`src/rtl/fetch_pkg.sv`:
```
`default_nettype none
// ------------------------------------------------------------------
// fetch_pkg : widths, constants and queue entry type for fetch (rev 1.0)
// ------------------------------------------------------------------
package fetch_pkg;

  localparam int              XLEN      = 32;
  localparam int              DEPTH     = 2;
  localparam logic [31:0]     NOP_INSTR = 32'h0000_0013;
  localparam logic [XLEN-1:0] RESET_PC  = '0;

  typedef struct packed {
    logic [XLEN-1:0] pc;
    logic [31:0]     instr;
  } fq_entry_t;

endpackage
`default_nettype wire

```
`src/rtl/fetch_unit_if.sv`:
```
`default_nettype none
// ------------------------------------------------------------------
// fetch_unit_if : instruction-memory request/response bus (rev 1.0)
// ------------------------------------------------------------------
interface fetch_unit_if #(
  parameter int XLEN = 32
);
  logic            imem_req;
  logic [XLEN-1:0] imem_addr;
  logic            imem_ready;
  logic            imem_rvalid;
  logic [31:0]     imem_rdata;

  modport master (
    output imem_req, imem_addr,
    input  imem_ready, imem_rvalid, imem_rdata
  );

  modport slave (
    input  imem_req, imem_addr,
    output imem_ready, imem_rvalid, imem_rdata
  );
endinterface
`default_nettype wire

```
`src/rtl/fetch_queue.sv`:
```
`default_nettype none
// ------------------------------------------------------------------
// fetch_queue : 2-entry synchronous FIFO of {pc, instr} (rev 1.0)
// ------------------------------------------------------------------
module fetch_queue
  import fetch_pkg::*;
(
  input  logic      clk,
  input  logic      rst_n,
  input  logic      push,
  input  logic      pop,
  input  logic      flush,
  input  fq_entry_t push_data,
  output fq_entry_t head,
  output logic [1:0] count
);

  // Single-bit pointers: the queue depth is fixed at two entries.
  fq_entry_t slots [DEPTH];
  logic      rd_ptr;
  logic      wr_ptr;
  logic      full;
  logic      do_pop;
  logic      do_push;

  assign full    = (count == 2'(DEPTH));
  assign do_pop  = pop && (count != 2'd0);
  assign do_push = push && (!full || do_pop);
  assign head    = slots[rd_ptr];

  always_ff @(posedge clk) begin
    if (!rst_n || flush) begin
      rd_ptr <= 1'b0;
      wr_ptr <= 1'b0;
      count  <= 2'd0;
    end else begin
      assert (!(push && full && !do_pop));
      if (do_push) wr_ptr <= ~wr_ptr;
      if (do_pop)  rd_ptr <= ~rd_ptr;
      count <= count + 2'(do_push) - 2'(do_pop);
    end
  end

  always_ff @(posedge clk) begin
    if (do_push) slots[wr_ptr] <= push_data;
  end

endmodule
`default_nettype wire

```
`src/rtl/fetch_unit.sv`:
```
`default_nettype none
// ------------------------------------------------------------------
// fetch_unit : PC, in-order imem requests (<=2 in flight), IF/ID queue (rev 1.0)
// ------------------------------------------------------------------
module fetch_unit #(
  parameter logic [fetch_pkg::XLEN-1:0] RESET_PC = fetch_pkg::RESET_PC
) (
  input  logic                      clk,
  input  logic                      rst_n,
  input  logic                      pc_stall,
  input  logic                      id_stall,
  input  logic                      redirect_valid,
  input  logic [fetch_pkg::XLEN-1:0] redirect_pc,
  fetch_unit_if.master              imem,
  output logic                      if_valid,
  output logic [31:0]               if_instr,
  output logic [fetch_pkg::XLEN-1:0] if_pc
);
  import fetch_pkg::*;

  logic [XLEN-1:0] pc;
  logic [1:0]      outstanding;
  logic [1:0]      discard;
  logic [XLEN-1:0] req_pc [2];
  logic [1:0]      q_count;
  fq_entry_t       q_head;
  fq_entry_t       q_push_data;
  logic            pop;
  logic            rsp;
  logic            take;
  logic            accept;
  logic [2:0]      credit;
  logic [1:0]      slot;
  logic            unused_low_bits;

  assign unused_low_bits = ^redirect_pc[1:0];

  assign rsp      = imem.imem_rvalid;
  assign take     = rsp && (discard == 2'd0);
  assign if_valid = (q_count != 2'd0);
  assign pop      = if_valid && !id_stall;

  // Queue slots + in-flight + to-be-dropped never exceed DEPTH, so this cannot underflow.
  assign credit = 3'(DEPTH) + 3'(pop) - 3'(q_count) - 3'(outstanding) - 3'(discard);

  assign imem.imem_req  = rst_n && !pc_stall && !redirect_valid && (credit != 3'd0);
  assign imem.imem_addr = pc;
  assign accept         = imem.imem_req && imem.imem_ready;

  assign q_push_data = '{pc: req_pc[0], instr: imem.imem_rdata};
  assign if_instr    = if_valid ? q_head.instr : NOP_INSTR;
  assign if_pc       = if_valid ? q_head.pc : '0;

  fetch_queue u_queue (
    .clk       (clk),
    .rst_n     (rst_n),
    .push      (take),
    .pop       (pop),
    .flush     (redirect_valid),
    .push_data (q_push_data),
    .head      (q_head),
    .count     (q_count)
  );

  always_ff @(posedge clk) begin
    if (!rst_n) begin
      pc          <= RESET_PC;
      outstanding <= 2'd0;
      discard     <= 2'd0;
    end else if (redirect_valid) begin
      pc          <= {redirect_pc[XLEN-1:2], 2'b00};
      outstanding <= 2'd0;
      // Everything still in flight (old discards included) must be dropped on return.
      discard     <= discard + outstanding - 2'(rsp);
    end else begin
      if (accept) pc <= pc + XLEN'(4);
      outstanding <= outstanding + 2'(accept) - 2'(take);
      if (rsp && !take) discard <= discard - 2'd1;
    end
  end

  // Request-PC shadow, oldest at [0]; a new PC lands behind the survivors.
  assign slot = outstanding - 2'(take);

  always_ff @(posedge clk) begin
    if (take)   req_pc[0] <= req_pc[1];
    if (accept) req_pc[slot[0]] <= pc;
  end

endmodule
`default_nettype wire
```
`src/flat_wrapper.sv`:
```
// flat-port wrapper written by rule: the top's interface ports become plain ports
module fetch_unit_flat import fetch_pkg::*;
#(
  parameter logic [fetch_pkg::XLEN-1:0] RESET_PC = fetch_pkg::RESET_PC
)
  (clk, rst_n, pc_stall, id_stall, redirect_valid, redirect_pc, if_valid, if_instr, if_pc, imem_imem_req, imem_imem_addr, imem_imem_ready, imem_imem_rvalid, imem_imem_rdata);
  fetch_unit_if imem_i ();
  input  logic clk;
  input  logic rst_n;
  input  logic pc_stall;
  input  logic id_stall;
  input  logic redirect_valid;
  input  logic [fetch_pkg::XLEN-1:0] redirect_pc;
  output logic if_valid;
  output logic [31:0] if_instr;
  output logic [fetch_pkg::XLEN-1:0] if_pc;
  output wire logic [$bits(imem_i.imem_req)-1:0] imem_imem_req;
  output wire logic [$bits(imem_i.imem_addr)-1:0] imem_imem_addr;
  input wire logic [$bits(imem_i.imem_ready)-1:0] imem_imem_ready;
  input wire logic [$bits(imem_i.imem_rvalid)-1:0] imem_imem_rvalid;
  input wire logic [$bits(imem_i.imem_rdata)-1:0] imem_imem_rdata;
  assign imem_imem_req = imem_i.imem_req;
  assign imem_imem_addr = imem_i.imem_addr;
  assign imem_i.imem_ready = imem_imem_ready;
  assign imem_i.imem_rvalid = imem_imem_rvalid;
  assign imem_i.imem_rdata = imem_imem_rdata;
  fetch_unit #(.RESET_PC(RESET_PC)) u_core (.clk(clk), .rst_n(rst_n), .pc_stall(pc_stall), .id_stall(id_stall), .redirect_valid(redirect_valid), .redirect_pc(redirect_pc), .imem(imem_i), .if_valid(if_valid), .if_instr(if_instr), .if_pc(if_pc));
endmodule
```
`config.mk`:
```
export PLATFORM = ihp-sg13g2
export DESIGN_NAME = fetch_unit_flat
export DESIGN_NICKNAME = d
export VERILOG_FILES = /design/src/rtl/fetch_pkg.sv /design/src/rtl/fetch_unit_if.sv /design/src/rtl/fetch_queue.sv /design/src/rtl/fetch_unit.sv /design/src/flat_wrapper.sv
export SDC_FILE = /design/constraint.sdc
export NUM_CORES = 1
export LEC_CHECK = 0
export BUFFER_PORTS_ARGS = -buffer_cell sg13g2_buf_2
export CELL_PAD_IN_SITES_DETAIL_PLACEMENT = 0
export CELL_PAD_IN_SITES_GLOBAL_PLACEMENT = 2
export CORE_MARGIN = 17
export CORE_UTILIZATION = 41
export DETAILED_ROUTE_END_ITERATION = 8
export PLACE_DENSITY_LB_ADDON = 0.1
export SYNTH_ARGS = -nofsm -noshare
export SYNTH_HDL_FRONTEND = slang
export SYNTH_HIERARCHICAL = 1
export SYNTH_SLANG_ARGS = --single-unit
```
`constraint.sdc`:
```
create_clock -name clk -period 1.9 [get_ports clk]
set_clock_uncertainty 0.1 [all_clocks]
set_input_delay 0.095 -clock clk [delete_from_list [all_inputs] [get_ports clk]]
set_output_delay 0.095 -clock clk [all_outputs]
set_load 0.005 [all_outputs]
```
==> run summary, run 1 <==
Outcome: finished, final reports clean
Postcts setup bufs: 0
Die H: 262 microns
TritonRoute pass-1 iters: 4
Worst Setup EP: u_core/req_pc[0][14]$_DFFE_PP_
Hold path cells: 4
Setup violators final: 0
Largest net degree at the start of global routing: 9
Wirelength per Cell: 25.5 microns
Area of the mapped netlist: 21300 sq um
Setup crit end kind: flop
Fmax: 573 MHz
ANT nets after route: 0
Reg2Reg Depth: 8
Vias post-DR: 8447
Syn Area/Cell: 20.4 sq um
Vias per inst: 5.33
Total power per unit cell area: 550 nW/um^2
Max VDD drop: 9.81 mV
Critical Path AT: 1.79 ns
H-tree lvl count: 3
Max Cap Violations: 0
Die extent in x: 262 microns
Synth top area share: 52.2%
Number of max-fanout violations in the final report: 0
Port Buf Inserts: 164
Detailed placement HPWL: 31800 microns
Worst hold-check path type: input pin to flop
CP required: 1.94 ns
Pwr Total: 0.0149 W
Register area share after synthesis: 52.2%
Cell Rows: 59
Worst-Margin Slew: 0.399 ns
Area of the multi-input gates: 8550 sq um
Startpoint Class: flop
Nets@finish: 1654
Clk slew on worst S/H paths: 0.03 ns
Core area: 50700 sq um
Max-slew violations: 0
Post-synth cell types: 38
FF+latch area: 11100 sq um
Share of cells above drive strength 1: 21.8%
Critical setup path kind: flop to flop
R2r startpoint: u_core/u_queue/count[1]$_SDFF_PP0_
Final wirelength: 40400 microns
DRC Markers: 0
Initial antenna violation count: 0
Primary FF master, synth: dfrbpq_1
Largest cells by area after synthesis: dfrbpq_1, mux2_1, mux2_2
Clock root buffer: buf_8
Pleak: 1660 nW
I/O pin total: 169
TAP cells: 0
Fin Hold WS: 0.0265 ns
Most frequent cells in the layout: dfrbpq_1, tiehi, buf_2
GP Congestion: 0.525
DRT iter0 DRCs: 321
Vias in the first global route: 9411
Crit. Startpoint: u_core/u_queue/count[1]$_SDFF_PP0_
R2R Path End: u_core/req_pc[0][14]$_DFFE_PP_
Tcrit/Tclk final: 91.8%
CTS tree: done
GRT Resource Usage Total: 7.72%
Synth Register Bits: 227
Worst skew pair latency: 0.29 ns
Leading area contributor after synthesis: dfrbpq_1
Synth warnings: 5
First-pass GRT wire length: 63000 microns
Initial Utilization: 42.0%
Die area: 68700 sq um
TritonCTS buffer count: 38
Sink count of the clock tree: 227
Clk buf depth: 3
Antenna Cells: 0
Final-layout fill cell count: 2804
R2R Setup Slk: 0.15 ns
Relative slew slack: 84.1%
Final hold vios: 0
RSZ-0062 raised after global routing: no
Setup TNS: 0 ns
Remaining Overflow, GRT: 0
Min Tclk post-route: 1.75 ns
Synth Instances: 1044
Area Growth Syn to Fin: 27.4%
Worst Path Max Fanout: 8
## critical path: stages (launching register included)
cell	delay (ns)
dfrbpq_1	0.23
xor2_1	0.14
mux2_1	0.15
a221oi_1	0.19
and2_1	0.22
a21oi_2	0.14
buf_8	0.12
buf_1	0.13
a221oi_1	0.17
## layout make-up
type | instances | area share (%)
Clock buffer | 42 | 6.29
Inverter | 77 | 1.55
Sequential cell | 227 | 41.0
Tie cell | 233 | 6.23
Timing Repair Buffer | 359 | 13.5
Multi-Input combinational cell | 647 | 31.5
## where the power goes
part / switching [W] / internal (W)
sequential: 0.000453 / 0.00820
clock: 0.00143 / 0.00286
combinational: 0.000687 / 0.00129
## sequential cells by signal, indices dropped and copies added (netlist names), named ones only
signal / flops
u_core/discard: 2
u_core/imem.imem_addr: 30
u_core/outstanding: 2
u_core/req_pc: 60
u_core/u_queue/count: 2
u_core/u_queue/rd_ptr: 1
u_core/u_queue/slots: 128
u_core/u_queue/wr_ptr: 1
## how the worst min path moves through the flow
stage | startpoint | end | slack, ns
after floorplan | redirect_pc[18] | u_core/imem.imem_addr[18]$_SDFFE_PN0P_ | 0.09
after global placement | redirect_pc[18] | u_core/imem.imem_addr[18]$_SDFFE_PN0P_ | 0.16
after CTS | redirect_pc[29] | u_core/imem.imem_addr[29]$_SDFFE_PN0P_ | 0.0008
after global routing | redirect_pc[29] | u_core/imem.imem_addr[29]$_SDFFE_PN0P_ | 0.03
final | redirect_pc[29] | u_core/imem.imem_addr[29]$_SDFFE_PN0P_ | 0.03
after detailed placement | redirect_pc[18] | u_core/imem.imem_addr[18]$_SDFFE_PN0P_ | 0.16
## routing by layer
layer   up-vias  GRT usage (%)  wire, microns
Metal4        4              0            430
Metal1     4668              -              -
Metal5        -              0             11
Metal3       75           13.6          19400
Metal2     3700           17.6          20500
## cells in the mapped netlist (22+ instances only)
cell type and instances:
and2_1 76, inv_1 76, a21oi_1 37, a221oi_1 43, o21ai_1 30, mux2_1 135, nor3_1 39, dfrbpq_1 227
buf_8 30, nand4_1 22, nor2_1 33, buf_2 22, buf_1 34, nand2_1 28, mux2_2 90
## cells by family (layout without fill, tap and decap cells)
family	after synthesis	after routing	synth area share (%)
AO/OA/AOI/OAI	126	126	6.71
XOR/XNOR	17	17	1.16
buffers and inverters	167	478	7.66
flip-flops	227	227	52.2
multiplexers	225	225	19.9
other	3	233	0.102
AND/OR/NAND/NOR	279	279	12.3
## through the flow
| step | cells | setup WS [ns] | util [%] | instance area (sq um) |
|---|---|---|---|---|
| after floorplan | 1274 | 0.361 | - | 23000 |
| after global placement | 1479 | 0.160 | 48.1 | 24400 |
| after detailed placement | 1480 | 0.160 | 48.1 | 24400 |
| after CTS | 1585 | 0.0261 | 53.5 | 27100 |
| after global routing | 1585 | 0.0165 | 53.5 | 27200 |
| final | 1585 | 0.155 | 53.5 | 27200 |
## what timing repair did
| action | 4_1_cts | 5_1_grt |
|---|---|---|
| pin swaps | 0 | 0 |
| hold endpoints to repair | 94 | 0 |
| setup endpoints to repair | 7 | 22 |
| resized for setup | 1 | 7 |
| hold buffers | 63 | 0 |
Power figures use the tool's default switching activity.
==> run 2: changes to the inputs <==
Settings changed: CORE_ASPECT_RATIO set to 0.75.
==> run 2 against run 1 <==
Effect of this change: sequential share of layout area shrank 0.092 points; power grew 0.52%; clock power is essentially flat; critical path type unchanged; critical endpoint is now u_core/imem.imem_addr[8]$_SDFFE_PN0P_.
==> run summary, run 2 (same netlist as run 1, synthesis figures left out) <==
Cell Rows: 51
Setup violators final: 0
Area of the multi-input gates: 8560 sq um
DRT iter0 DRCs: 374
Largest register by flop count: u_core/u_queue/slots
Initial Utilization: 42.0%
Max VDD drop: 8.11 mV
Max Cap Violations: 0
Critical Path AT: 1.83 ns
Tcrit/Tclk final: 94.2%
Clk buf depth: 3
Fmax: 559 MHz
Clock root buffer: buf_8
R2R Path End: u_core/imem.imem_addr[8]$_SDFFE_PN0P_
I/O pin total: 169
Crit. Startpoint: u_core/u_queue/count[1]$_SDFF_PP0_
R2r startpoint: u_core/u_queue/count[1]$_SDFF_PP0_
Largest net degree at the start of global routing: 9
Final hold vios: 0
Startpoint Class: flop
Metal2 usage: 18.7%
Placed cell area: 24400 sq um
Critical setup path kind: flop to flop
Worst-Margin Slew: 0.443 ns
CP Cell Sequence: xor2_1, mux2_1, a221oi_1, and2_1, buf_2, buf_2, a21oi_1, a221oi_1
Wirelength per Cell: 26.7 microns
Antenna Cells: 0
Buffers and inverters on the worst path: 2
TritonRoute pass-1 iters: 4
Worst Setup EP: u_core/imem.imem_addr[8]$_SDFFE_PN0P_
FF+latch area: 11100 sq um
H-tree lvl count: 3
Port Buf Inserts: 164
Pleak: 1650 nW
Fin Hold WS: 0.0275 ns
Post-Place Worst Slack: 0.0672 ns
Final setup margin: 0.110 ns
Total power per unit cell area: 551 nW/um^2
CP required: 1.94 ns
Relative slew slack: 82.3%
Nets@finish: 1665
Final wirelength: 42700 microns
Max incr delay on CP: 0.23 ns
Cell count along the critical path: 8
Setup crit end kind: flop
R2R Setup Slk: 0.11 ns
DRC Markers: 0
Sink count of the clock tree: 227
Die H: 231 microns
Max-slew violations: 0
Reg2Reg Depth: 8
Share of cells above drive strength 1: 21.6%
Initial antenna violation count: 0
Remaining Overflow, GRT: 0
Vias in the first global route: 9510
Routing usage on Metal4: 0%
Detailed placement HPWL: 33300 microns
ANT nets after route: 0
GR Layer Usage Metal3: 14.1%
Vias per inst: 5.38
Worst hold-check path type: input pin to flop
Die area: 68800 sq um
Most frequent cells in the layout: tiehi, dfrbpq_1, buf_2
GRT Resource Usage Total: 8.08%
Worst skew pair latency: 0.29 ns
CP top delay family: compound AO/OA/AOI/OAI gates
TritonCTS buffer count: 38
Commonest non-fill, non-tap cell in the layout: tiehi
Die extent in x: 297 microns
Setup TNS: 0 ns
Slowest-stage cell, CP: a221oi_1
TAP cells: 0
Number of max-fanout violations in the final report: 0
Gr busiest metal: Metal2
Vias post-DR: 8585
First-pass GRT wire length: 66200 microns
Min Tclk post-route: 1.79 ns
Final-layout fill cell count: 2771
CTS tree: done
Area Growth Syn to Fin: 27.7%
Core area: 50700 sq um
Clk slew on worst S/H paths: 0.03 ns
Outcome: finished, final reports clean
Worst Path Max Fanout: 8
RSZ-0062 raised after global routing: no
Design Area, Final: 27200 sq um
GP Congestion: 0.496
Max FFs per register: 128
==> run 2: cell types whose count changed in the layout (fill, tap and decap cells not counted), sizes merged <==
cell         previous run  this run
dlygate4sd3            63        62
buf                   338       350
==> run 2: area by class of cell <==
cell class / instances / share of cell area (%)
Clock buffer: 42 / 6.28
Inverter: 77 / 1.55
Multi-Input combinational cell: 647 / 31.4
Sequential cell: 227 / 40.9
Tie cell: 233 / 6.21
Timing Repair Buffer: 370 / 13.7
==> run 2: worst min-delay path: stages <==
cell	delay (ns)
buf_2	0.06
nor2b_1	0.04
buf_1	0.11
and3_1	0.09
==> run 2: what timing repair did <==
item | in CTS | in global routing
hold buffers | 62 | 0
pin swaps | 0 | 3
hold endpoints to repair | 94 | 0
resized for setup | 2 | 10
setup endpoints to repair | 21 | 53
setup buffers | 0 | 8
==> run 2: routing by layer <==
| layer | share of wire [%] | wire length, microns |
|---|---|---|
| Metal2 | 53 | 22500 |
| Metal3 | 47 | 20000 |
| Metal5 | 0.019 | 8 |
| Metal4 | 0.55 | 236 |
==> run 2: where the power goes <==
| group | total [W] | internal, W | switching (W) |
|---|---|---|---|
| clock network | 0.00432 | 0.00286 | 0.00146 |
| logic | 0.00202 | 0.00130 | 0.000723 |
| registers | 0.00866 | 0.00820 | 0.000460 |
| total | 0.0150 | 0.0124 | 0.00264 |
==> run 2: worst min-delay path by stage <==
stage                                from                                endpoint  slack [ns]  cells past startpoint
final                      redirect_valid        u_core/outstanding[0]$_SDFF_PP0_        0.03                      4
after global routing       redirect_valid        u_core/outstanding[0]$_SDFF_PP0_        0.02                      4
after CTS                  redirect_valid        u_core/outstanding[0]$_SDFF_PP0_       0.005                      4
after detailed placement  redirect_pc[24]  u_core/imem.imem_addr[24]$_SDFFE_PN0P_        0.17                      3
after global placement    redirect_pc[24]  u_core/imem.imem_addr[24]$_SDFFE_PN0P_        0.17                      3
after floorplan           redirect_pc[18]  u_core/imem.imem_addr[18]$_SDFFE_PN0P_        0.09                      2
==> run 2: through the flow <==
stage               std cells  util [%]  total power [W]
finish                   1596      53.7           0.0150
global route             1596      53.7           0.0156
CTS                      1588      53.5           0.0151
detailed placement       1484      48.1           0.0107
global placement         1484      48.1           0.0106
floorplan                1274         -           0.0101
==> run 3: changes to the inputs <==
==> constraint.sdc (replaced) <==
create_clock -name clk -period 1.9 [get_ports clk]
set_clock_uncertainty 0.1 [all_clocks]
set_input_delay 0.19 -clock clk [delete_from_list [all_inputs] [get_ports clk]]
set_output_delay 0.19 -clock clk [all_outputs]
set_load 0.005 [all_outputs]
==> run 3 against run 2 <==
Effect of this change: maximum frequency grew 1.6%; die area stayed put; sequential share of layout area grew 0.10 points; combinational power barely moved; critical path depth rose by 2; utilization down 0.13 points; non-clock buffer count rose by 1; clock power about the same; via count down 1.0%; first-iteration DRC count up 3.2%; critical path type unchanged; largest power group unchanged.
==> run summary, run 3 (same netlist as run 1, synthesis figures left out) <==
Clock power frac: 28.8%
Startpoint Class: flop
FF+latch area: 11100 sq um
CTS tree: done
H-tree lvl count: 3
Final setup margin: 0.139 ns
Relative slew slack: 85.2%
Metal2 wire length: 22100 microns
Max incr delay on CP: 0.24 ns
Die H: 231 microns
Critical setup path kind: flop to flop
Clk buf depth: 3
Vias post-DR: 8496
Commonest non-fill, non-tap cell in the layout: tiehi
R2r startpoint: u_core/u_queue/count[0]$_SDFF_PP0_
Vias in the first global route: 9572
Final hold vios: 0
Worst-Margin Slew: 0.372 ns
Core area: 50700 sq um
First-pass GRT wire length: 66300 microns
Antenna Cells: 0
Sink count of the clock tree: 227
CP Cell Sequence: buf_2, nand2b_1, o21ai_1, a221oi_1, buf_2, buf_4, buf_1, a21o_1, a21o_1, nand3_1
Most frequent cells in the layout: tiehi, dfrbpq_1, buf_2
Largest net degree at the start of global routing: 9
Max Cap Violations: 0
Slowest-stage cell, CP: a221oi_1
Total power per unit cell area: 552 nW/um^2
Largest register by flop count: u_core/u_queue/slots
Setup violators final: 0
Cell Rows: 51
GRT Resource Usage Total: 8.06%
TritonRoute pass-1 iters: 4
Placed cell area: 24500 sq um
Setup TNS: 0 ns
Clk slew on worst S/H paths: 0.03 ns
RSZ-0062 raised after global routing: yes
Outcome: finished, final reports clean
Area of the multi-input gates: 8550 sq um
Worst skew pair latency: 0.29 ns
I/O pin total: 169
Max VDD drop: 7.57 mV
Die extent in x: 297 microns
DR WL Metal3: 19900 microns
CP required: 1.97 ns
Internal Power: 0.0124 W
Clock root buffer: buf_8
Seq pwr share: 57.8%
Worst Path Max Fanout: 8
Buffers and inverters on the worst path: 4
Final-layout fill cell count: 2812
CP top delay family: compound AO/OA/AOI/OAI gates
Setup crit end kind: flop
Switching portion of total power: 17.6%
Nets@finish: 1666
Share of cells above drive strength 1: 22.1%
Detailed placement HPWL: 33500 microns
Crit. Startpoint: u_core/u_queue/count[0]$_SDFF_PP0_
Port Buf Inserts: 164
DRT iter0 DRCs: 386
Net Sw Power: 0.00264 W
TritonCTS buffer count: 38
Pleak: 1650 nW
Area Growth Syn to Fin: 27.4%
Remaining Overflow, GRT: 0
Wirelength per Cell: 26.5 microns
Final wirelength: 42300 microns
Min Tclk post-route: 1.76 ns
Critical Path AT: 1.83 ns
Tcrit/Tclk final: 92.7%
Number of max-fanout violations in the final report: 0
Max FFs per register: 128
DRC Markers: 0
Worst hold-check path type: input pin to flop
Max-slew violations: 0
Die area: 68800 sq um
Combinational share of power: 13.4%
Vias per inst: 5.32
Design Area, Final: 27200 sq um
Fmax: 568 MHz
GP Congestion: 0.499
Fin Hold WS: 0.0308 ns
TAP cells: 0
Metal4 WL post-DR: 266 microns
Post-Place Worst Slack: 0.0249 ns
Initial Utilization: 42.0%
ANT nets after route: 0
Min-delay src: redirect_pc[26]
Initial antenna violation count: 0
-- run 3: cell count changes in the layout (fill, tap and decap cells not counted), moves of 2 or more --
cell | before | now
dlygate4sd3_1 | 62 | 48
buf_1 | 109 | 117
buf_4 | 7 | 10
buf_2 | 187 | 189
buf_8 | 14 | 16
-- run 3: final timing paths --
check	to	slack, ns	cells past startpoint
worst max-delay path	u_core/imem.imem_addr[31]$_SDFFE_PN0P_	0.14	10
worst min-delay path	u_core/imem.imem_addr[26]$_SDFFE_PN0P_	0.03	3
worst max register to register	u_core/imem.imem_addr[31]$_SDFFE_PN0P_	0.14	10
worst min register to register	u_core/req_pc[0][31]$_DFFE_PP_	0.20	2
-- run 3: worst register-to-register path: stages, from the launching register on --
cell and delay (ns):
dfrbpq_2 0.22, buf_2 0.11, nand2b_1 0.07, o21ai_1 0.10
a221oi_1 0.24, buf_2 0.17, buf_4 0.14, buf_1 0.13
a21o_1 0.14, a21o_1 0.12, nand3_1 0.08
-- run 3: final cells by class --
type / instances / area share, %
clock buffers: 42 / 6.29
tie cells: 233 / 6.23
flip-flops and latches: 227 / 41.0
inverters: 77 / 1.55
repair buffers: 371 / 13.5
multi-input cells: 647 / 31.5
-- run 3: metal layers --
layer   GRT usage, %  vias up  share of wire, %
Metal1             -     4688                 -
Metal2          18.5     3748                52
Metal3          14.1       58                47
Metal4             0        2              0.63
Metal5             0        -             0.035
-- run 3: what timing repair did --
action / in CTS / in global routing
gates cloned: 0 / 0
hold endpoints to repair: 78 / 0
endpoints found under the setup margin: 34 / 144
setup buffers: 0 / 11
gates resized for setup: 4 / 10
pin swaps: 0 / 5
hold buffers: 48 / 0
-- run 3: power by group through the flow --
stage	Combinational (W)	Sequential, W	Clock (W)
final	0.00201	0.00867	0.00432
after global routing	0.00222	0.00879	0.00456
after CTS	0.00203	0.00869	0.00438
after detailed placement	0.00194	0.00874	0
after global placement	0.00193	0.00871	0
after floorplan	0.00155	0.00855	0
-- run 3: through the flow --
step                total power, W  utilization [%]  std cells
finish                      0.0150             53.6       1597
global route                0.0156             53.6       1597
CTS                         0.0151             53.3       1586
detailed placement          0.0107             48.4       1496
global placement            0.0106             48.4       1496
floorplan                   0.0101                -       1274
